`src/rtl/mult_sched_pkg.sv`:
```
// Shared types and defaults for the round-robin multiplier scheduler.
// The optional WAIT watchdog is enabled by defining MULT_SCHED_TIMEOUT_EN.
package mult_sched_pkg;

    localparam int NREQ_DEF   = 4;
    localparam int W_DEF      = 10;
    localparam int TO_CYC_DEF = 64;
    localparam int PW_DEF     = 2 * W_DEF;

    typedef enum logic [1:0] {
        IDLE  = 2'd0,
        ISSUE = 2'd1,
        WAIT  = 2'd2,
        RESP  = 2'd3
    } schedState_t;

    // Increment modulo n, used to advance the round-robin pointer past the winner.
    function automatic int wrapInc(input int v, input int n);
        return (v + 1 >= n) ? 0 : v + 1;
    endfunction

endpackage

```
`src/rtl/rr_arbiter.sv`:
```
// Combinational round-robin pick: first asserted request at or after ptr, wrapping.
// Produces a one-hot grant plus its encoded index; the pointer register lives in the caller.
module rr_arbiter #(
    parameter int NREQ = 4
) (
    input  logic [NREQ-1:0]         req,
    input  logic [$clog2(NREQ)-1:0] ptr,
    output logic [NREQ-1:0]         grant,
    output logic [$clog2(NREQ)-1:0] grantIdx,
    output logic                    grantAny
);

    localparam int IW = $clog2(NREQ);

    // candIdx[k] is the requester examined k-th, i.e. (ptr + k) mod NREQ.
    logic [IW-1:0] candIdx [NREQ];

    for (genvar gi = 0; gi < NREQ; gi++) begin : g_cand
        logic [IW:0] sumW;
        assign sumW        = {1'b0, ptr} + (IW+1)'(gi);
        assign candIdx[gi] = (sumW >= (IW+1)'(NREQ)) ? IW'(sumW - (IW+1)'(NREQ)) : IW'(sumW);
    end

    always_comb begin
        grant    = '0;
        grantIdx = '0;
        grantAny = 1'b0;
        // Scan from the far end so the candidate nearest the pointer is written last.
        for (int k = NREQ - 1; k >= 0; k--) begin
            if (req[candIdx[k]]) begin
                grantIdx = candIdx[k];
                grantAny = 1'b1;
            end
        end
        if (grantAny) begin
            grant[grantIdx] = 1'b1;
        end
    end

endmodule

```
`src/rtl/mult_sched_rr.sv`:
```
// Round-robin scheduler sharing one sequential multiplier among NREQ requesters, one job in flight.
// Define MULT_SCHED_TIMEOUT_EN to abort a WAIT lasting TO_CYC cycles with rsp_err=1.
module mult_sched_rr
    import mult_sched_pkg::*;
#(
    parameter int NREQ   = NREQ_DEF,
    parameter int W      = W_DEF,
    parameter int TO_CYC = TO_CYC_DEF
) (
    input  logic                    clk,
    input  logic                    rst_n,
    input  logic [NREQ-1:0]         req_valid,
    output logic [NREQ-1:0]         req_ready,
    input  logic [NREQ*W-1:0]       req_mplier,
    input  logic [NREQ*W-1:0]       req_mcand,
    output logic                    rsp_valid,
    input  logic                    rsp_ready,
    output logic [$clog2(NREQ)-1:0] rsp_id,
    output logic [2*W-1:0]          rsp_prod,
    output logic                    rsp_err,
    output logic                    m_st,
    output logic [W-1:0]            m_mplier,
    output logic [W-1:0]            m_mcand,
    input  logic [2*W-1:0]          m_prod,
    input  logic                    m_done
);

    localparam int IW = $clog2(NREQ);
    localparam int PW = 2 * W;

    if (NREQ < 2 || NREQ > 8) begin : g_badNreq
        $error("mult_sched_rr: NREQ must be within 2..8");
    end
    if (TO_CYC < 1) begin : g_badTimeout
        $error("mult_sched_rr: TO_CYC must be at least 1");
    end

    schedState_t   stateReg;
    schedState_t   stateNext;
    logic [IW-1:0] ptrReg;
    logic [IW-1:0] idReg;
    logic [W-1:0]  mplierReg;
    logic [W-1:0]  mcandReg;
    logic [PW-1:0] prodReg;

    logic [NREQ-1:0] grant;
    logic [IW-1:0]   grantIdx;
    logic            grantAny;
    logic            doneAccept;
    logic            timeoutHit;

    rr_arbiter #(.NREQ(NREQ)) uArb (
        .req      (req_valid),
        .ptr      (ptrReg),
        .grant    (grant),
        .grantIdx (grantIdx),
        .grantAny (grantAny)
    );

    assign doneAccept = (stateReg == WAIT) && m_done;

`ifdef MULT_SCHED_TIMEOUT_EN
    localparam int CW = $clog2(TO_CYC + 1);

    logic [CW-1:0] waitCntReg;
    logic          errReg;

    // A done arriving on the expiry cycle takes precedence over the abort.
    assign timeoutHit = (stateReg == WAIT) && !m_done && (waitCntReg == CW'(TO_CYC - 1));

    always_ff @(posedge clk) begin
        if (!rst_n) begin
            waitCntReg <= '0;
            errReg     <= 1'b0;
        end else begin
            if (stateReg == ISSUE) begin
                waitCntReg <= '0;
            end else if (stateReg == WAIT) begin
                waitCntReg <= waitCntReg + 1'b1;
            end
            if (doneAccept) begin
                errReg <= 1'b0;
            end else if (timeoutHit) begin
                errReg <= 1'b1;
            end
        end
    end

    assign rsp_err = errReg;
`else
    assign timeoutHit = 1'b0;
    assign rsp_err    = 1'b0;
`endif

    always_comb begin
        stateNext = stateReg;
        unique case (stateReg)
            IDLE:    if (grantAny) stateNext = ISSUE;
            ISSUE:   stateNext = WAIT;
            WAIT:    if (doneAccept || timeoutHit) stateNext = RESP;
            RESP:    if (rsp_ready) stateNext = IDLE;
            default: stateNext = IDLE;
        endcase
    end

    always_ff @(posedge clk) begin
        if (!rst_n) begin
            stateReg  <= IDLE;
            ptrReg    <= '0;
            idReg     <= '0;
            mplierReg <= '0;
            mcandReg  <= '0;
            prodReg   <= '0;
        end else begin
            stateReg <= stateNext;
            if (stateReg == IDLE && grantAny) begin
                ptrReg    <= IW'(wrapInc(int'(grantIdx), NREQ));
                idReg     <= grantIdx;
                mplierReg <= req_mplier[grantIdx*W +: W];
                mcandReg  <= req_mcand[grantIdx*W +: W];
            end
            if (doneAccept) begin
                prodReg <= m_prod;
            end else if (timeoutHit) begin
                prodReg <= '0;
            end
        end
    end

    // Grant is combinational so the requester sees ready in the same cycle it is chosen.
    assign req_ready = (stateReg == IDLE && rst_n) ? grant : '0;
    assign m_st      = (stateReg == ISSUE);
    assign m_mplier  = mplierReg;
    assign m_mcand   = mcandReg;
    assign rsp_valid = (stateReg == RESP);
    assign rsp_id    = idReg;
    assign rsp_prod  = prodReg;

endmodule

```
`config.mk`:
```
export PLATFORM = ihp-sg13g2
export DESIGN_NAME = mult_sched_rr
export DESIGN_NICKNAME = d
export VERILOG_FILES = /design/src/rtl/mult_sched_pkg.sv /design/src/rtl/rr_arbiter.sv /design/src/rtl/mult_sched_rr.sv
export SDC_FILE = /design/constraint.sdc
export NUM_CORES = 1
export LEC_CHECK = 0
export BUFFER_PORTS_ARGS = -buffer_cell sg13g2_buf_1
export CAP_MARGIN = 20
export CORE_AREA = 18 18 119 122
export DETAILED_ROUTE_END_ITERATION = 10
export DIE_AREA = 0 0 137 140
export GPL_TIMING_DRIVEN = 0
export HOLD_SLACK_MARGIN = 0.03
export PLACE_DENSITY = 0.82
export RECOVER_POWER = 50
export SYNTH_ARGS = -nofsm -noshare
export SYNTH_HDL_FRONTEND = slang
export SYNTH_HIERARCHICAL = 1
export SYNTH_SLANG_ARGS = --single-unit
```
`constraint.sdc`:
```
create_clock -name clk -period 2.2 [get_ports clk]
set_clock_uncertainty 0.05 [all_clocks]
set_input_delay 0.22 -clock clk [delete_from_list [all_inputs] [get_ports clk]]
set_output_delay 0.22 -clock clk [all_outputs]
set_load 0.005 [all_outputs]
```
`ihp-sg13g2_excerpts/config.mk`:
```
# Excerpt of ihp-sg13g2/config.mk
# The design's config.mk overrides what is set with ?=.
export DONT_USE_CELLS += \
sg13g2_lgcp_1 \
sg13g2_sighold \
sg13g2_slgcp_1 \
sg13g2_dfrbp_2
export IO_PLACER_V ?= Metal2
export IO_PLACER_H ?= Metal3
export CORE_MARGIN ?= 17.5
export PLACE_DENSITY ?= 0.65
export MIN_ROUTING_LAYER    ?= Metal2
export MAX_ROUTING_LAYER    ?= Metal5
```
`ihp-sg13g2_excerpts/tech.lef`:
```
# Excerpt of ihp-sg13g2/lef/sg13g2_tech.lef
LAYER Metal2
  TYPE ROUTING ;
  DIRECTION VERTICAL ;
  PITCH 0.48 ;
  WIDTH 0.20 ;
END Metal2
LAYER Metal3
  TYPE ROUTING ;
  DIRECTION HORIZONTAL ;
  PITCH 0.42 ;
  WIDTH 0.20 ;
END Metal3
LAYER Metal4
  TYPE ROUTING ;
  DIRECTION VERTICAL ;
  PITCH 0.48 ;
  WIDTH 0.20 ;
END Metal4
LAYER Metal5
  TYPE ROUTING ;
  DIRECTION HORIZONTAL ;
  PITCH 0.42 ;
  WIDTH 0.20 ;
END Metal5
# Excerpt of ihp-sg13g2/lef/sg13g2_stdcell.lef
SITE CoreSite
  CLASS CORE ;
  SIZE 0.48 BY 3.78 ;
END CoreSite
```
`ihp-sg13g2_excerpts/setRC.tcl`:
```
# Excerpt of ihp-sg13g2/setRC.tcl
# Resistance in kohm and capacitance in pF, per um of wire. Final timing uses extracted values instead.
set_layer_rc -layer Metal2 -resistance 2.53519E-03 -capacitance 1.69121E-04
set_layer_rc -layer Metal3 -resistance 1.54329E-03 -capacitance 1.82832E-04
set_layer_rc -layer Metal4 -resistance 6.31424E-04 -capacitance 1.66454E-04
set_layer_rc -layer Metal5 -resistance 6.84051E-04 -capacitance 8.57431E-05
set_wire_rc -signal -resistance 2.07259E-03 -capacitance 1.73072E-04
set_wire_rc -clock -resistance 2.48603E-03 -capacitance 1.44812E-04
```
`ihp-sg13g2_excerpts/cells.lib`:
```
/* An excerpt, not the whole library; the values are those that the flow read. It holds, for a
   selection of cell families, the type with the most total area after synthesis of the first run.
   Some cells of the worst setup path after synthesis of the first run are included. Some of that
   path's arcs have their delay table, with only the index points near the path's slews and loads.
   Of an arc's conditions, only those that set its delay on the path are kept. The other tables are
   samples, cut to their first index points. Other cells, attributes and tables are omitted. */
/* ihp-sg13g2/lib/sg13g2_stdcell_typ_1p20V_25C.lib */
library (sg13g2_stdcell_typ_1p20V_25C) {
  delay_model : table_lookup;
  capacitive_load_unit (1,pf);
  leakage_power_unit : "1pW";
  time_unit : "1ns";
  voltage_unit : "1V";
  nom_temperature : 25;
  nom_voltage : 1.2;
  operating_conditions (sg13g2_stdcell_typ_1p20V_25C) {
    process : 1;
    temperature : 25;
    voltage : 1.2;
  }
  lu_table_template (TIMING_DELAY_7x7ds1) {
    variable_1 : input_net_transition;
    variable_2 : total_output_net_capacitance;
  }
  power_lut_template (passive_POWER_7x1ds1) {
    variable_1 : input_transition_time;
  }
  cell (sg13g2_a221oi_1) {
    area : 14.5152;
    pin (Y) {
      direction : "output";
      function : "!((A1*A2)+(B1*B2)+C1)";
      timing () {
        related_pin : "C1";
        timing_sense : negative_unate;
        timing_type : combinational;
        when : "(!A1 * !A2 * B1 * !B2)";
        cell_fall (TIMING_DELAY_7x7ds1) {
          index_1 ("0.0186, 0.0966");
          index_2 ("0.001, 0.0234");
          values ( \
            "0.0251661, 0.0766591", \
            "0.0502462, 0.123242" \
          );
        }
      }
    }
    pin (A1) {
      direction : "input";
      capacitance : 0.00296655;
      rise_capacitance : 0.00294125;
      fall_capacitance : 0.00299185;
    }
    pin (A2) {
      direction : "input";
      capacitance : 0.00300247;
      rise_capacitance : 0.00305076;
      fall_capacitance : 0.00295419;
    }
    pin (B1) {
      direction : "input";
      capacitance : 0.00292453;
      rise_capacitance : 0.00291621;
      fall_capacitance : 0.00293285;
    }
    pin (B2) {
      direction : "input";
      capacitance : 0.00302059;
      rise_capacitance : 0.00308525;
      fall_capacitance : 0.00295594;
    }
    pin (C1) {
      direction : "input";
      capacitance : 0.0028559;
      rise_capacitance : 0.00293337;
      fall_capacitance : 0.00277843;
    }
  }
  cell (sg13g2_buf_16) {
    area : 45.36;
    pin (X) {
      direction : "output";
      function : "A";
      timing () {
        related_pin : "A";
        timing_sense : positive_unate;
        timing_type : combinational;
        cell_rise (TIMING_DELAY_7x7ds1) {
          index_1 ("0.0186, 0.0966");
          index_2 ("0.001, 0.3744");
          values ( \
            "0.0559696, 0.129942", \
            "0.09361, 0.168776" \
          );
        }
      }
    }
    pin (A) {
      direction : "input";
      capacitance : 0.0170499;
      rise_capacitance : 0.0173358;
      fall_capacitance : 0.016764;
    }
  }
  cell (sg13g2_dfrbpq_1) {
    area : 48.9888;
    cell_leakage_power : 510.516;
    pin (Q) {
      direction : "output";
      function : "IQ";
      timing () {
        related_pin : "CLK";
        timing_sense : non_unate;
        timing_type : rising_edge;
        cell_rise (TIMING_DELAY_7x7ds1) {
          index_1 ("0.0186, 0.0966");
          index_2 ("0.001, 0.0234");
          values ( \
            "0.156312, 0.221556", \
            "0.193883, 0.259702" \
          );
        }
      }
    }
    pin (CLK) {
      direction : "input";
      capacitance : 0.00276968;
      rise_capacitance : 0.00296935;
      fall_capacitance : 0.00253673;
      internal_power () {
        rise_power (passive_POWER_7x1ds1) {
          index_1 ("0.0186, 0.0966, 0.174");
          values ( \
            "0.0110468, 0.0106605, 0.0106869" \
          );
        }
      }
    }
    pin (D) {
      direction : "input";
      capacitance : 0.00141962;
      rise_capacitance : 0.00140953;
      fall_capacitance : 0.00142972;
    }
    pin (RESET_B) {
      direction : "input";
      capacitance : 0.00508666;
      rise_capacitance : 0.00509659;
      fall_capacitance : 0.00507838;
    }
    ff (IQ,IQN) {
      clear : "RESET_B'";
      clocked_on : "CLK";
      next_state : "D";
    }
  }
  cell (sg13g2_mux2_1) {
    area : 18.144;
    pin (X) {
      direction : "output";
      function : "(!S*A0)+(S*A1)";
      timing () {
        related_pin : "S";
        timing_sense : negative_unate;
        timing_type : combinational;
        when : "(A0 * !A1)";
        cell_fall (TIMING_DELAY_7x7ds1) {
          index_1 ("0.0186, 0.0966");
          index_2 ("0.001, 0.0234");
          values ( \
            "0.138607, 0.204684", \
            "0.171992, 0.237997" \
          );
        }
      }
    }
    pin (A0) {
      direction : "input";
      capacitance : 0.00278055;
      rise_capacitance : 0.00282301;
      fall_capacitance : 0.00273808;
    }
    pin (A1) {
      direction : "input";
      capacitance : 0.00288461;
      rise_capacitance : 0.0029269;
      fall_capacitance : 0.00284232;
    }
    pin (S) {
      direction : "input";
      capacitance : 0.00505031;
      rise_capacitance : 0.00509659;
      fall_capacitance : 0.00500403;
    }
  }
  cell (sg13g2_mux4_1) {
    area : 38.1024;
    cell_leakage_power : 464.975;
    pin (X) {
      direction : "output";
      function : "(A0*(!S0*!S1))+(A1*(S0*!S1))+(A2*(!S0*S1))+(A3*(S0*S1))";
    }
    pin (A0) {
      direction : "input";
      capacitance : 0.0027824;
      rise_capacitance : 0.00282588;
      fall_capacitance : 0.00273892;
    }
    pin (A1) {
      direction : "input";
      capacitance : 0.00275974;
      rise_capacitance : 0.00280055;
      fall_capacitance : 0.00271894;
    }
    pin (A2) {
      direction : "input";
      capacitance : 0.00278105;
      rise_capacitance : 0.0028228;
      fall_capacitance : 0.0027393;
    }
    pin (A3) {
      direction : "input";
      capacitance : 0.00284281;
      rise_capacitance : 0.00288339;
      fall_capacitance : 0.00280222;
    }
    pin (S0) {
      direction : "input";
      capacitance : 0.00824878;
      rise_capacitance : 0.00983066;
      fall_capacitance : 0.0066669;
    }
    pin (S1) {
      direction : "input";
      capacitance : 0.00501805;
      rise_capacitance : 0.0050733;
      fall_capacitance : 0.0049628;
    }
  }
  cell (sg13g2_nand4_1) {
    area : 10.8864;
    pin (Y) {
      direction : "output";
      function : "!(A*B*C*D)";
      timing () {
        related_pin : "D";
        timing_sense : negative_unate;
        timing_type : combinational;
        cell_fall (TIMING_DELAY_7x7ds1) {
          index_1 ("0.0186, 0.0966, 0.174");
          index_2 ("0.001, 0.0234");
          values ( \
            "0.0829563, 0.26089", \
            "0.108794, 0.289985", \
            "0.1265, 0.313436" \
          );
        }
      }
    }
    pin (A) {
      direction : "input";
      capacitance : 0.00287103;
      rise_capacitance : 0.00290247;
      fall_capacitance : 0.00283958;
    }
    pin (B) {
      direction : "input";
      capacitance : 0.00301034;
      rise_capacitance : 0.00310698;
      fall_capacitance : 0.00291369;
    }
    pin (C) {
      direction : "input";
      capacitance : 0.00302907;
      rise_capacitance : 0.00313842;
      fall_capacitance : 0.00291972;
    }
    pin (D) {
      direction : "input";
      capacitance : 0.00299934;
      rise_capacitance : 0.00312127;
      fall_capacitance : 0.00287742;
    }
  }
  cell (sg13g2_nor2_1) {
    area : 7.2576;
    pin (Y) {
      direction : "output";
      function : "!(A+B)";
      timing () {
        related_pin : "B";
        timing_sense : negative_unate;
        timing_type : combinational;
        cell_rise (TIMING_DELAY_7x7ds1) {
          index_1 ("0.0186, 0.0966");
          index_2 ("0.001, 0.0234, 0.039");
          values ( \
            "0.0354437, 0.167884, 0.257977", \
            "0.0583183, 0.203188, 0.293381" \
          );
        }
      }
    }
    pin (A) {
      direction : "input";
      capacitance : 0.00304068;
      rise_capacitance : 0.00301218;
      fall_capacitance : 0.00306918;
    }
    pin (B) {
      direction : "input";
      capacitance : 0.00291906;
      rise_capacitance : 0.00299277;
      fall_capacitance : 0.00284534;
    }
  }
  cell (sg13g2_o21ai_1) {
    area : 9.072;
    cell_leakage_power : 126.64;
    pin (Y) {
      direction : "output";
      function : "!((A1+A2)*B1)";
      timing () {
        related_pin : "B1";
        timing_sense : negative_unate;
        timing_type : combinational;
        when : "(!A1 * A2)";
        cell_rise (TIMING_DELAY_7x7ds1) {
          index_1 ("0.0186, 0.0966");
          index_2 ("0.001, 0.0234, 0.039");
          values ( \
            "0.0262113, 0.103863, 0.156151", \
            "0.049992, 0.147256, 0.200681" \
          );
        }
      }
    }
    pin (A1) {
      direction : "input";
      capacitance : 0.00337155;
      rise_capacitance : 0.00346418;
      fall_capacitance : 0.00327892;
    }
    pin (A2) {
      direction : "input";
      capacitance : 0.0033406;
      rise_capacitance : 0.00352754;
      fall_capacitance : 0.00315366;
    }
    pin (B1) {
      direction : "input";
      capacitance : 0.00320963;
      rise_capacitance : 0.00329962;
      fall_capacitance : 0.00311964;
    }
  }
}
```
# ---- Word level (Yosys, flattened, before mapping)
# Index checks and enable logic that the tools add are counted.
dict set report totals {
  regBits 46
  input_bits 108
  out_inout_bits 49
  word_cells 70
}
dict set report classes {
  add_sub_neg 8
  n_mul 1
  magnitude_cmp 11
  n_eq_ne 6
  shifts 2
  muxes 30
  n_reduce_logical 6
}
# cell count
set op_table {}
lappend op_table {{$shiftx 40x7->10} 2}
lappend op_table {{$mux 2} 12}
lappend op_table {{$mux 20} 1}
lappend op_table {{$lt 2x3->1 const B} 5}
lappend op_table {{$ge 3x3->1 const B} 4}
lappend op_table {{$mux 1} 9}
lappend op_table {{$bmux 1 s2} 4}
lappend op_table {{$mux 4} 2}
lappend op_table {{$pmux 2 s4} 1}
lappend op_table {{$sub 2x1->2 const B} 4}
lappend op_table {{$add 2x1->3 const B} 2}
lappend op_table {{$add 2x2->3 const B} 2}
lappend op_table {{$mul 2x3->5 const B} 1}
lappend op_table {{$eq 2x2->1 const B} 2}
lappend op_table {{$logic_and 1x1->1} 4}
lappend op_table {{$ne 2x2->1 const B} 2}
lappend op_table {{$ge 2x3->1 const B} 1}
lappend op_table {{$reduce_and 3->1} 1}
lappend op_table {{$demux 1 s2} 1}
lappend op_table {{$eq 2x1->1 const B} 1}
lappend op_table {{$ge 2x1->1 const B} 1}
lappend op_table {{$logic_not 2->1} 1}
lappend op_table {{$ne 2x1->1 const B} 1}

# ---- Logic depth before layout (Yosys ltp)
# Gate-level depths: netlist of the first run.
dict set report depth {
  depth_word 15
  mapped_depth 9
}

# ---- Modules after synthesis
# The synthesis of the first run kept the hierarchy.
# module n_inst cells_each area_per_inst_um2 seq_area_each_um2
set modules_own_cells {}
lappend modules_own_cells {mult_sched_rr 1 222 4672.1 2253.5}
lappend modules_own_cells {rr_arbiter 1 33 335.6 0.0}

# ---- Worst setup path before layout of the first run
# OpenSTA, ideal clock, no wires.
dict set report synth_timing {
  path_type {register -> register}
  from {reg ptrReg[1]}
  to {reg mplierReg[5] (netlist: m_mplier[5])}
  t_arrival_ns 1.101
  t_required_ns 2.023
  slack_ns 0.922
  path_stages_with_launch 10
  path_buffers 3
  period_less_slack_ns 1.278
  path_cell_list {dfrbpq_1 > buf_16 > mux2_1 > nor2_1 > a221oi_1 > buf_8 > buf_16 > mux4_1 > nand4_1 > o21ai_1}
}
dict set report synth_via {
  elab_chain_len 11
}
# item line
set synth_rtl {}
lappend synth_rtl {{from (decl)} mult_sched_rr.sv:40} ;# logic [IW-1:0] ptrReg;
lappend synth_rtl {{from (signal assigned)} mult_sched_rr.sv:117} ;# ptrReg <= IW'(wrapInc(int'(grantIdx), NREQ));
lappend synth_rtl {{$add 2x2->3} rr_arbiter.sv:20} ;# assign sumW = {1'b0, ptr} + (IW+1)'(gi);
lappend synth_rtl {{$ge 3x3->1 / $sub 2x1->2 (equally long branches)} rr_arbiter.sv:21} ;# assign candIdx[gi] = (sumW >= (IW+1)'(NREQ)) ? IW'(sumW - (IW+1)'(NREQ)) : IW'(sumW);
lappend synth_rtl {{$mux 2} rr_arbiter.sv:21}
lappend synth_rtl {{$bmux 1 s2} rr_arbiter.sv:30} ;# if (req[candIdx[k]]) begin
lappend synth_rtl {{$mux 1 (not written as such)} rr_arbiter.sv:30}
lappend synth_rtl {{$mux 2 (3 in series)} rr_arbiter.sv:30}
lappend synth_rtl {{$mux 2 (*)} rr_arbiter.sv:30}
lappend synth_rtl {{net grantIdx[0]} mult_sched_rr.sv:47} ;# logic [IW-1:0] grantIdx;
lappend synth_rtl {{$mul 2x3->5 (*)} mult_sched_rr.sv:119} ;# mplierReg <= req_mplier[grantIdx*W +: W];
lappend synth_rtl {{$shiftx 40x7->10 (*)} mult_sched_rr.sv:119}
lappend synth_rtl {{to (signal assigned)} mult_sched_rr.sv:119}
lappend synth_rtl {{to (decl)} mult_sched_rr.sv:42} ;# logic [W-1:0] mplierReg;
# Mark *: on every way through the listed nets, which the timed path passes. The rest lies on a longest branch. The select of a mux whose other input is x is not followed.
# A chain may end at the register's enable or synchronous reset.

# ---- Worst setup path in the final report of the first run
dict set report layout_timing {
  from {reg ptrReg[1]}
  to {reg mcandReg[9] (netlist: m_mcand[9])}
}
dict set report layout_via {
  elab_chain_len 11
}
# item line
set layout_rtl {}
lappend layout_rtl {{$add 2x2->3} rr_arbiter.sv:20}
lappend layout_rtl {{$ge 3x3->1 / $sub 2x1->2 (equally long branches)} rr_arbiter.sv:21}
lappend layout_rtl {{$mux 2} rr_arbiter.sv:21}
lappend layout_rtl {{$bmux 1 s2} rr_arbiter.sv:30}
lappend layout_rtl {{$mux 1 (not written as such)} rr_arbiter.sv:30}
lappend layout_rtl {{$mux 2 (3 in series)} rr_arbiter.sv:30}
lappend layout_rtl {{$mux 2 (*)} rr_arbiter.sv:30}
lappend layout_rtl {{net grantIdx[0]} mult_sched_rr.sv:47}
lappend layout_rtl {{$mul 2x3->5 (*)} mult_sched_rr.sv:120} ;# mcandReg <= req_mcand[grantIdx*W +: W];
lappend layout_rtl {{$shiftx 40x7->10 (*)} mult_sched_rr.sv:120}
lappend layout_rtl {{to (signal assigned)} mult_sched_rr.sv:120}
lappend layout_rtl {{to (decl)} mult_sched_rr.sv:43} ;# logic [W-1:0] mcandReg;
# Marks and branches as above.

# ---- The excerpt's cells in the synthesized netlist of the first run
# cell_type count area_um2
set synth_cell_usage {}
lappend synth_cell_usage {dfrbpq_1 46 2253.5}
lappend synth_cell_usage {mux4_1 20 762.0}
lappend synth_cell_usage {mux2_1 21 381.0}
lappend synth_cell_usage {o21ai_1 27 244.9}
lappend synth_cell_usage {nand4_1 21 228.6}
lappend synth_cell_usage {buf_16 3 136.1}
lappend synth_cell_usage {nor2_1 6 43.5}
lappend synth_cell_usage {a221oi_1 2 29.0}
lappend synth_cell_usage {{other types (21)} 109 928.9}
lappend synth_cell_usage {{all cells} 255 5007.7}

# ---- Worst setup path after synthesis of the first run, arc by arc
# OpenSTA, ideal clock, no wires.
dict set report synth_launch {
  path_type {register -> register}
  launch_clk_at_ns 0.0000
}
# cell_type pins edges input_transition_ns output_load_pF arc_delay_ns
set synth_arcs {}
lappend synth_arcs {dfrbpq_1 CLK->Q rise->rise 0.0000 0.0203 0.2034}
lappend synth_arcs {buf_16 A->X rise->rise 0.0912 0.0338 0.0976}
lappend synth_arcs {mux2_1 S->X rise->fall 0.0257 0.0028 0.1471}
lappend synth_arcs {nor2_1 B->Y fall->rise 0.0361 0.0029 0.0522}
lappend synth_arcs {a221oi_1 C1->Y rise->fall 0.0464 0.0084 0.0537}
lappend synth_arcs {buf_8 A->X fall->fall 0.0991 0.0535 0.1198}
lappend synth_arcs {buf_16 A->X fall->fall 0.0377 0.0667 0.0839}
lappend synth_arcs {mux4_1 S0->X fall->rise 0.0289 0.0031 0.1884}
lappend synth_arcs {nand4_1 D->Y rise->fall 0.0358 0.0031 0.1056}
lappend synth_arcs {o21ai_1 B1->Y fall->rise 0.0887 0.0014 0.0493}
dict set report synth_path_end {
  t_arrival_ns 1.1011
  t_required_ns 2.0231
  slack_ns 0.9220
}

==> impl_metrics.csv, run 1 <==
group,metric,value,unit
critical_path,cp.required,2.24,ns
sta,min_period,1.99,ns
layout,final_cell_mix,"buf_1, dfrbpq_1, tiehi, inv_1, o21ai_1",
clocking,cts_hold_buf,0,
grt,grt_max_degree,9,
critical_path,endpoint_kind,"flip-flop",
grt,grt_overflow,0,
routing,dr.pass1.iters,4,
power_and_ir_drop,irDropWorstVdd,2.43,mV
yosys,synth.distinct_cells,29,
yosys,yosys_warnings,4,
die,die_h,140,um
routing,routed_wl,12400,um
grt,grt_antenna_before_repair,0,
grt,grt_pass1_wl,18600,um
clocking,ctsHtreeMaxLevel,3,
power_and_ir_drop,pwr_density_cell,330,nW/um2
sta,tightest_slew,0.371,ns
yosys,yosysTopAreaCell,"dfrbpq_1",
clocking,cts_buffer_depth,2,
sta,setup_violations,0,
layout,area_growth,33.9,%
clocking,root_buffer,"buf_4",
layout,insertedDiodeCount,0,
die,rows,27,
layout,multi_input_area,2260,um2
layout,register_area,2250,um2
routing,wl_per_cell,25.6,um
critical_path,crit_type,"reg -> reg",
min_path,hp-class,"in -> reg",
yosys,netlist_area,5010,um2
layout,layout-drive-gt1-share,0.0476,
sta,rsz0062_at_grt,"false",
critical_path,crit_fanout,8,
routing,via_per_inst,5.32,
yosys,synth_area_per_cell,19.6,um2
clocking,clk_latency,0.23,ns
layout,final_cells,483,
die,start_util,0.489,
routing,drcViolationCount,0,
sta,fin_crit_sh,0.903,
sta,relSlewSlack,0.852,
status,status,"complete, no violations",
grt,grt_usage,0.0883,
die,die_w,137,um
place,hpwl,10800,um
routing,postRouteAntennaNets,0,
sta,final.setup.tns,0,ns
routing,drt_iter0_markers,127,
sta,max_freq,504,MHz
clocking,path_clk_slew,0.05,ns
place,routabilityCongestion,0.538,
clocking,tritoncts,"built",
die,die_area,19200,um2
critical_path,critPathLaunchType,"flip-flop",
sta,hold_viol,0,
place,portBuffers,154,
layout,final_common_cell,"buf_1",
grt,grt_pass1_vias,2671,
yosys,syn_inst,255,
flow_run,max-cap-violations,0,
layout,nets,591,
yosys,ys_ff_latch,46,
critical_path,crit_arrival,2.03,ns
die,pin_count,157,
yosys,synth_top_cell_area_share,0.450,
yosys,ys_seq_area_frac,0.450,
clocking,cts_buffers,9,
sta,final_max_slew_viol_count,0,
clocking,clkSinkCount,46,
power_and_ir_drop,static-leakage-power,254,nW
die,coreArea,10200,um2
layout,fillers,542,
place,placed_cells,472,
routing,vias,2568,
die,well_tap_count,0,
sta,drv_fanout,0,
yosys,synth_area_leaders,"dfrbpq_1, mux4_1, mux2_1",
==> area by class of cell <==
cell class,count,share of cell area
multi-input combinational,159,0.337
sequential,46,0.336
timing repair buffer,172,0.186
tie,47,0.0509
buffer,22,0.0465
inverter,26,0.0214
clock buffer,9,0.0195
clock inverter,2,0.00162
==> metrics by stage <==
| step | power [W] | util | instance area (um2) | hold slack (ns) | setup slack (ns) |
|---|---|---|---|---|---|
| finish | 0.00221 | 0.655 | 6700 | 0.100 | 0.214 |
| floorplan | 0.00171 | - | 5330 | 0.235 | 0.922 |
| global placement | 0.00186 | 0.630 | 6450 | 0.238 | 0.722 |
| detailed placement | 0.00190 | 0.643 | 6580 | 0.240 | 0.143 |
| CTS | 0.00223 | 0.657 | 6720 | 0.0856 | 0.131 |
| global route | 0.00231 | 0.655 | 6700 | 0.0977 | 0.0623 |
==> per-layer routing <==
metal   global-route usage  routed length, um
Metal5                   0                  0
Metal4             0.00124                395
Metal3               0.118               4770
Metal2               0.253               7200
==> cell families after synthesis <==
| group | count (synthesis) | share of synthesized area |
|---|---|---|
| simple gates | 75 | 0.142 |
| buf+inv | 48 | 0.0953 |
| flops | 46 | 0.450 |
| compound gates | 42 | 0.0790 |
| mux | 41 | 0.228 |
| other cells | 2 | 0.00290 |
| xor+xnor | 1 | 0.00290 |
==> final timing paths <==
path / startpoint / end / slack [ns] / cells past startpoint
worst max-delay path: ptrReg[1]$_SDFFE_PN0P_ / m_mcand[9]$_SDFFE_PN0P_ / 0.21 / 11
worst min-delay path: rsp_ready / stateReg[1]$_SDFFE_PN0P_ / 0.10 / 2
worst max register to register: ptrReg[1]$_SDFFE_PN0P_ / m_mcand[9]$_SDFFE_PN0P_ / 0.21 / 11
worst min register to register: m_mcand[0]$_SDFFE_PN0P_ / m_mcand[0]$_SDFFE_PN0P_ / 0.25 / 2
==> critical path: stages, from the launching register on <==
cell      delay (ns)
dfrbpq_1        0.23
buf_16          0.10
buf_1           0.15
mux2_1          0.14
nor2_1          0.03
a221oi_1        0.15
buf_8           0.16
buf_16          0.08
buf_1           0.30
mux4_1          0.27
nand4_1         0.13
o21ai_1         0.07
==> cells in the mapped netlist (all sizes together) <==
cell type	number
tielo	1
inv	26
nor2b	4
nand3b	2
mux4	20
mux2	21
or2	2
nor2	7
a21oi	11
nand4	21
buf	22
o21ai	27
dfrbpq	46
nand2b	3
a22oi	2
nand3	3
tiehi	1
xor2	1
a221oi	2
nor3	2
nand2	6
and2	25
==> where the power goes <==
| group | switching, W | total, W | internal [W] |
|---|---|---|---|
| Combinational | 0.000260 | 0.000600 | 0.000339 |
| Clock | 0.000174 | 0.000327 | 0.000153 |
| Sequential | 0.0000338 | 0.00129 | 0.00125 |
| Total | 0.000468 | 0.00221 | 0.00175 |
==> state kept, by name, summed over array words and instances, names as in the netlist <==
register	count
m_mcand	10
ptrReg	2
rsp_id	2
rsp_prod	20
stateReg	2
m_mplier	10
==> repair_timing <==
item	in CTS	in global routing
setup buffers	0	0
resized for setup	0	1
setup endpoints to repair	0	1
(Power assumes the default switching activity.)
==> inputs of run 2 (changes only) <==
==> constraint.sdc (replaced) <==
create_clock -name clk -period 2.2 [get_ports clk]
set_clock_uncertainty 0.05 [all_clocks]
set_input_delay 0.44 -clock clk [delete_from_list [all_inputs] [get_ports clk]]
set_output_delay 0.44 -clock clk [all_outputs]
set_load 0.005 [all_outputs]
==> impl_metrics.csv, run 2 (same netlist as run 1, synthesis figures left out) <==
group,metric,value,unit
routing,drcViolationCount,0,
min_path,hp-class,"reg -> reg",
min_path,min-delay-start,"m_mcand[0]$_SDFFE_PN0P_",
grt,grt_usage,0.0883,
critical_path,crit_arrival,2.03,ns
layout,nets,591,
die,die_w,137,um
critical_path,crit_cells,11,
routing,postRouteAntennaNets,0,
power_and_ir_drop,comb_power_share,0.272,
routing,drt_iter0_markers,149,
critical_path,cp.required,2.25,ns
routing,routed_wl,12400,um
die,rows,27,
sta,hold_viol,0,
sta,min_period,1.98,ns
grt,grt_pass1_vias,2671,
flow_run,max-cap-violations,0,
power_and_ir_drop,p_clk_frac,0.147,
critical_path,crit_chain,"buf_16 -> buf_1 -> mux2_1 -> nor2_1 -> a221oi_1 -> buf_8 -> buf_16 -> buf_1 -> mux4_1 -> nand4_1 -> o21ai_1",
grt,gr-usage-metal3,0.118,
critical_path,cp_top_family,"buffers and inverters",
critical_path,crit_type,"reg -> reg",
clocking,ctsHtreeMaxLevel,3,
layout,largest_register_ff_count,20,
critical_path,timing.rr.start,"ptrReg[1]$_SDFFE_PN0P_",
clocking,clk_latency,0.23,ns
critical_path,reg2regPathDepth,11,
power_and_ir_drop,static-leakage-power,254,nW
die,coreArea,10200,um2
power_and_ir_drop,pwr_density_cell,330,nW/um2
grt,gr-usage-metal2,0.253,
routing,wl_per_cell,25.6,um
die,die_h,140,um
grt,grt_pass1_wl,18600,um
place,portBuffers,154,
layout,final_common_cell,"buf_1",
routing,vias,2565,
grt,grt_overflow,0,
sta,relSlewSlack,0.853,
layout,final_cell_mix,"buf_1, dfrbpq_1, tiehi, inv_1, o21ai_1",
sta,tightest_slew,0.368,ns
clocking,cts_buffer_depth,2,
clocking,cts_setup_buffers,0,
power_and_ir_drop,swShare,0.211,
critical_path,crit_start,"ptrReg[1]$_SDFFE_PN0P_",
die,start_util,0.489,
power_and_ir_drop,seqPwrFrac,0.581,
power_and_ir_drop,intPower,0.00175,W
clocking,root_buffer,"buf_4",
clocking,cts_hold_buf,0,
critical_path,endpoint_kind,"flip-flop",
grt,grt_max_degree,9,
routing,via_per_inst,5.31,
sta,final_max_slew_viol_count,0,
grt,grt_antenna_before_repair,0,
clocking,tritoncts,"built",
layout,fillers,542,
sta,setup_violations,0,
power_and_ir_drop,switchingPower,0.000467,W
critical_path,critPathSlowestCell,"buf_1",
clocking,path_clk_slew,0.05,ns
place,routabilityCongestion,0.538,
place,hpwl,10800,um
critical_path,critPathLaunchType,"flip-flop",
critical_path,regToRegSetupSlack,0.22,ns
layout,final_cells,483,
clocking,clkSinkCount,46,
sta,max_freq,504,MHz
critical_path,r2r_end,"m_mplier[8]$_SDFFE_PN0P_",
sta,final.setup.tns,0,ns
critical_path,crit_fanout,8,
place,placed_cells,472,
sta,rsz0062_at_grt,"false",
layout,area_growth,34.0,%
critical_path,crit_buf_inv,5,
layout,layout-drive-gt1-share,0.0497,
die,well_tap_count,0,
layout,insertedDiodeCount,0,
die,die_area,19200,um2
routing,dr.pass1.iters,4,
grt,busiest_layer,"Metal2",
critical_path,worstSetupEndpoint,"m_mplier[8]$_SDFFE_PN0P_",
clocking,cts_buffers,9,
status,status,"complete, no violations",
grt,grtUsagemetal4,0.00124,
critical_path,max_stage_delay,0.30,ns
power_and_ir_drop,irDropWorstVdd,2.43,mV
clocking,ctsResizeCount,0,
sta,drv_fanout,0,
sta,fin_crit_sh,0.902,
die,pin_count,157,
-- run 2: worst register-to-register path, stage by stage, from the launching register on --
cell,delay (ns)
dfrbpq_1,0.23
buf_16,0.10
buf_1,0.15
mux2_1,0.14
nor2_1,0.03
a221oi_1,0.15
buf_8,0.16
buf_16,0.08
buf_1,0.30
mux4_1,0.27
nand4_1,0.14
o21ai_1,0.06
-- run 2: metrics by stage --
| step | util | power (W) | area, um2 | setup slack [ns] | hold WS (ns) |
|---|---|---|---|---|---|
| 3_5_place_dp | 0.643 | 0.00190 | 6580 | 0.0101 | 0.240 |
| 2_1_floorplan | - | 0.00171 | 5330 | 0.751 | 0.235 |
| 3_3_place_gp | 0.630 | 0.00186 | 6450 | 0.502 | 0.238 |
| 5_1_grt | 0.656 | 0.00231 | 6710 | 0.0623 | 0.262 |
| 4_1_cts | 0.657 | 0.00223 | 6720 | 0.131 | 0.254 |
| 6_report | 0.656 | 0.00222 | 6710 | 0.215 | 0.250 |
-- run 2: worst min-delay path by stage --
stage,slack (ns),to,depth (start not counted)
floorplan,0.23,m_mcand[0]$_SDFFE_PN0P_,2
global placement,0.24,m_mplier[3]$_SDFFE_PN0P_,2
detailed placement,0.24,m_mcand[5]$_SDFFE_PN0P_,2
CTS,0.25,m_mplier[7]$_SDFFE_PN0P_,2
global route,0.26,m_mplier[7]$_SDFFE_PN0P_,2
finish,0.25,m_mcand[0]$_SDFFE_PN0P_,2
-- run 2: power groups by stage --
stage	Combinational, W	Clock (W)	Sequential (W)
floorplan	0.000410	0	0.00130
global placement	0.000559	0	0.00130
detailed placement	0.000600	0	0.00130
CTS	0.000604	0.000337	0.00129
global route	0.000652	0.000367	0.00129
finish	0.000602	0.000327	0.00129
-- run 2: cell type report --
class | instances | area, um2 | share of cell area
Tie cell | 47 | 341 | 0.0508
Clock inverter | 2 | 10.9 | 0.00162
Buffer | 22 | 319 | 0.0476
Timing Repair Buffer | 172 | 1250 | 0.186
Inverter | 26 | 143 | 0.0214
Sequential cell | 46 | 2250 | 0.336
Clock buffer | 9 | 131 | 0.0195
Multi-Input combinational cell | 159 | 2260 | 0.337
-- run 2: per-layer routing --
layer	up-vias	routed length, um
Metal4	0	425
Metal5	-	0
Metal1	1374	-
Metal3	83	4770
Metal2	1108	7180
==> inputs of run 3 (changes only) <==
--- a/config.mk
+++ b/config.mk
@@ -5,14 +5,15 @@
 export SDC_FILE = /design/constraint.sdc
 export NUM_CORES = 1
 export LEC_CHECK = 0
+export ABC_AREA = 1
 export BUFFER_PORTS_ARGS = -buffer_cell sg13g2_buf_1
 export CAP_MARGIN = 20
-export CORE_AREA = 18 18 119 122
+export CORE_AREA = 18 18 123 126
 export DETAILED_ROUTE_END_ITERATION = 10
-export DIE_AREA = 0 0 137 140
+export DIE_AREA = 0 0 141 144
 export GPL_TIMING_DRIVEN = 0
 export HOLD_SLACK_MARGIN = 0.03
-export PLACE_DENSITY = 0.82
+export PLACE_DENSITY = 0.84
 export RECOVER_POWER = 50
 export SYNTH_ARGS = -nofsm -noshare
 export SYNTH_HDL_FRONTEND = slang
==> impl_metrics.csv, run 3 <==
group,metric,value,unit
power_and_ir_drop,irDropWorstVdd,9.38,mV
yosys,ys_ff_latch,46,
yosys,netlist_area,5780,um2
place,place_area,7400,um2
routing,vias,3343,
routing,dr.pass1.iters,4,
die,coreArea,11100,um2
die,pin_count,157,
sta,min_period,1.98,ns
place,routabilityCongestion,0.569,
routing,route.metal4.wl,546,um
sta,tightest_slew,0.258,ns
clocking,root_buffer,"buf_4",
layout,utilization,0.680,
die,rows,28,
clocking,clkSinkCount,46,
layout,largest_register_ff_count,20,
die,die_h,144,um
grt,grt_pass1_wl,21500,um
layout,insertedDiodeCount,0,
yosys,synth.distinct_cells,28,
grt,grt_usage,0.0926,
routing,wl_metal3,5810,um
critical_path,crit_arrival,1.49,ns
sta,hold_ws,0.238,ns
yosys,syn_inst,425,
yosys,yosysMostFrequentCell,"nand2_1",
min_path,whs_path_depth,2,
clocking,cts_hold_buf,0,
critical_path,reg2regPathDepth,19,
grt,grt_antenna_before_repair,0,
yosys,netlist_top_cells_count,"nand2_1, dfrbpq_1, nand3_1",
grt,grt_overflow,0,
sta,relSlewSlack,0.897,
die,start_util,0.522,
layout,stdcell_area,7540,um2
sta,hold_viol,0,
die,well_tap_count,0,
die,die_area,20300,um2
sta,fin_crit_sh,0.902,
routing,postRouteAntennaNets,0,
critical_path,crit_fanout,8,
critical_path,critPathLaunchType,"flip-flop",
layout,layout-drive-gt1-share,0.153,
clocking,cts_setup_buffers,0,
layout,area_growth,30.4,%
critical_path,regToRegSetupSlack,0.31,ns
critical_path,endpoint_kind,"primary output",
yosys,synth_top_cell_area_share,0.390,
layout,final_common_cell,"buf_1",
yosys,synth_ff_type,"dfrbpq_1",
yosys,ys_seq_area_frac,0.390,
routing,metal2_length,7460,um
yosys,synth_area_leaders,"dfrbpq_1, nand2_1, nand3_1",
yosys,yosys_warnings,4,
min_path,hp-class,"reg -> reg",
place,hpwl,12000,um
power_and_ir_drop,static-leakage-power,255,nW
critical_path,r2r_end,"m_mcand[2]$_SDFFE_PN0P_",
sta,final.setup.tns,0,ns
min_path,holdPathEnd,"rsp_prod[19]$_SDFFE_PN0P_",
status,status,"complete, no violations",
grt,grt_pass1_vias,3399,
sta,drv_fanout,0,
clocking,path_clk_slew,0.05,ns
power_and_ir_drop,pwr_density_cell,533,nW/um2
routing,drcViolationCount,0,
critical_path,crit_type,"reg -> out",
layout,final_cell_mix,"buf_1, nand2_1, dfrbpq_1, tiehi, nand3_1",
sta,setup_violations,0,
yosys,synth_area_per_cell,13.6,um2
sta,rsz0062_at_grt,"false",
routing,routed_wl,13800,um
clocking,cts_buffers,9,
yosys,yosysTopAreaCell,"dfrbpq_1",
flow_run,max-cap-violations,0,
critical_path,cp.required,1.71,ns
sta,final_max_slew_viol_count,0,
clocking,tritoncts,"built",
layout,nets,768,
routing,via_per_inst,5.07,
clocking,clk_latency,0.23,ns
sta,max_freq,504,MHz
clocking,cts_buffer_depth,2,
grt,grt_max_degree,9,
critical_path,timing.rr.start,"ptrReg[0]$_SDFFE_PN0P_",
routing,wl_per_cell,20.9,um
min_path,min-delay-start,"rsp_prod[19]$_SDFFE_PN0P_",
clocking,ctsHtreeMaxLevel,3,
die,die_w,141,um
place,portBuffers,154,
routing,drt_iter0_markers,210,
## run 3: cell types whose count changed after synthesis, moves of 21 or more
cell | before | now
nand4_1 | 21 | 0
mux2_1 | 21 | 0
nand2_2 | 0 | 23
nand3_1 | 3 | 43
and2_1 | 25 | 2
nand2_1 | 6 | 127
## run 3: per-stage QoR
step | instances | worst slack, ns | total power (W)
after floorplan | 470 | 0.632 | 0.00307
after global placement | 624 | 0.435 | 0.00349
after detailed placement | 649 | 0.200 | 0.00369
after CTS | 660 | 0.0719 | 0.00403
after global routing | 660 | 0.0387 | 0.00432
final | 660 | 0.216 | 0.00402
## run 3: worst max path at each step
stage                           startpoint                       to  depth (start not counted)  slack, ns
global placement              req_valid[2]             req_ready[1]                         11       0.44
global route        ptrReg[0]$_SDFFE_PN0P_             req_ready[1]                         14       0.04
floorplan                     req_valid[2]             req_ready[3]                          9       0.63
detailed placement  ptrReg[0]$_SDFFE_PN0P_  m_mcand[2]$_SDFFE_PN0P_                         16       0.20
finish              ptrReg[0]$_SDFFE_PN0P_             req_ready[1]                         13       0.22
CTS                 ptrReg[0]$_SDFFE_PN0P_             req_ready[1]                         13       0.07
## run 3: routing by layer
metal	track usage	part of all wire	vias up
Metal1	-	-	1798
Metal2	0.248	0.54	1444
Metal3	0.134	0.42	101
Metal4	0	0.040	0
Metal5	0	0	-
## run 3: worst max-delay path: stages (launching register included)
cell	delay, ns
dfrbpq_1	0.23
buf_16	0.10
buf_4	0.11
xor2_1	0.17
nor2_2	0.08
nor2_2	0.05
nand2_1	0.07
nand2_1	0.04
nand2_1	0.06
nand2_2	0.06
inv_2	0.05
nor2_2	0.04
nor2b_1	0.10
buf_1	0.10
## run 3: logic make-up after synthesis
| logic type | after synthesis | share of synthesized area |
|---|---|---|
| simple gates | 240 | 0.360 |
| compound gates | 67 | 0.121 |
| buf+inv | 67 | 0.118 |
| flops | 46 | 0.390 |
| xor+xnor | 3 | 0.00754 |
| other cells | 2 | 0.00251 |
## run 3: power breakdown
part / internal, W / switching, W
logic: 0.000977 / 0.00122
clock network: 0.000153 / 0.000182
registers: 0.00141 / 0.0000706
## run 3: timing repair
action,CTS,global route
endpoints found under the setup margin,0,8
gates resized for setup,0,2
hold endpoints to repair,0,0
## run 3: cell type report
class | instances | area [um2]
Buffer | 30 | 450
Clock buffer | 9 | 131
Clock inverter | 2 | 10.9
Fill cell | 603 | 3540
Inverter | 37 | 218
Multi-Input combinational cell | 310 | 2830
Sequential cell | 46 | 2250
Tie cell | 47 | 341
Timing Repair Buffer | 179 | 1310
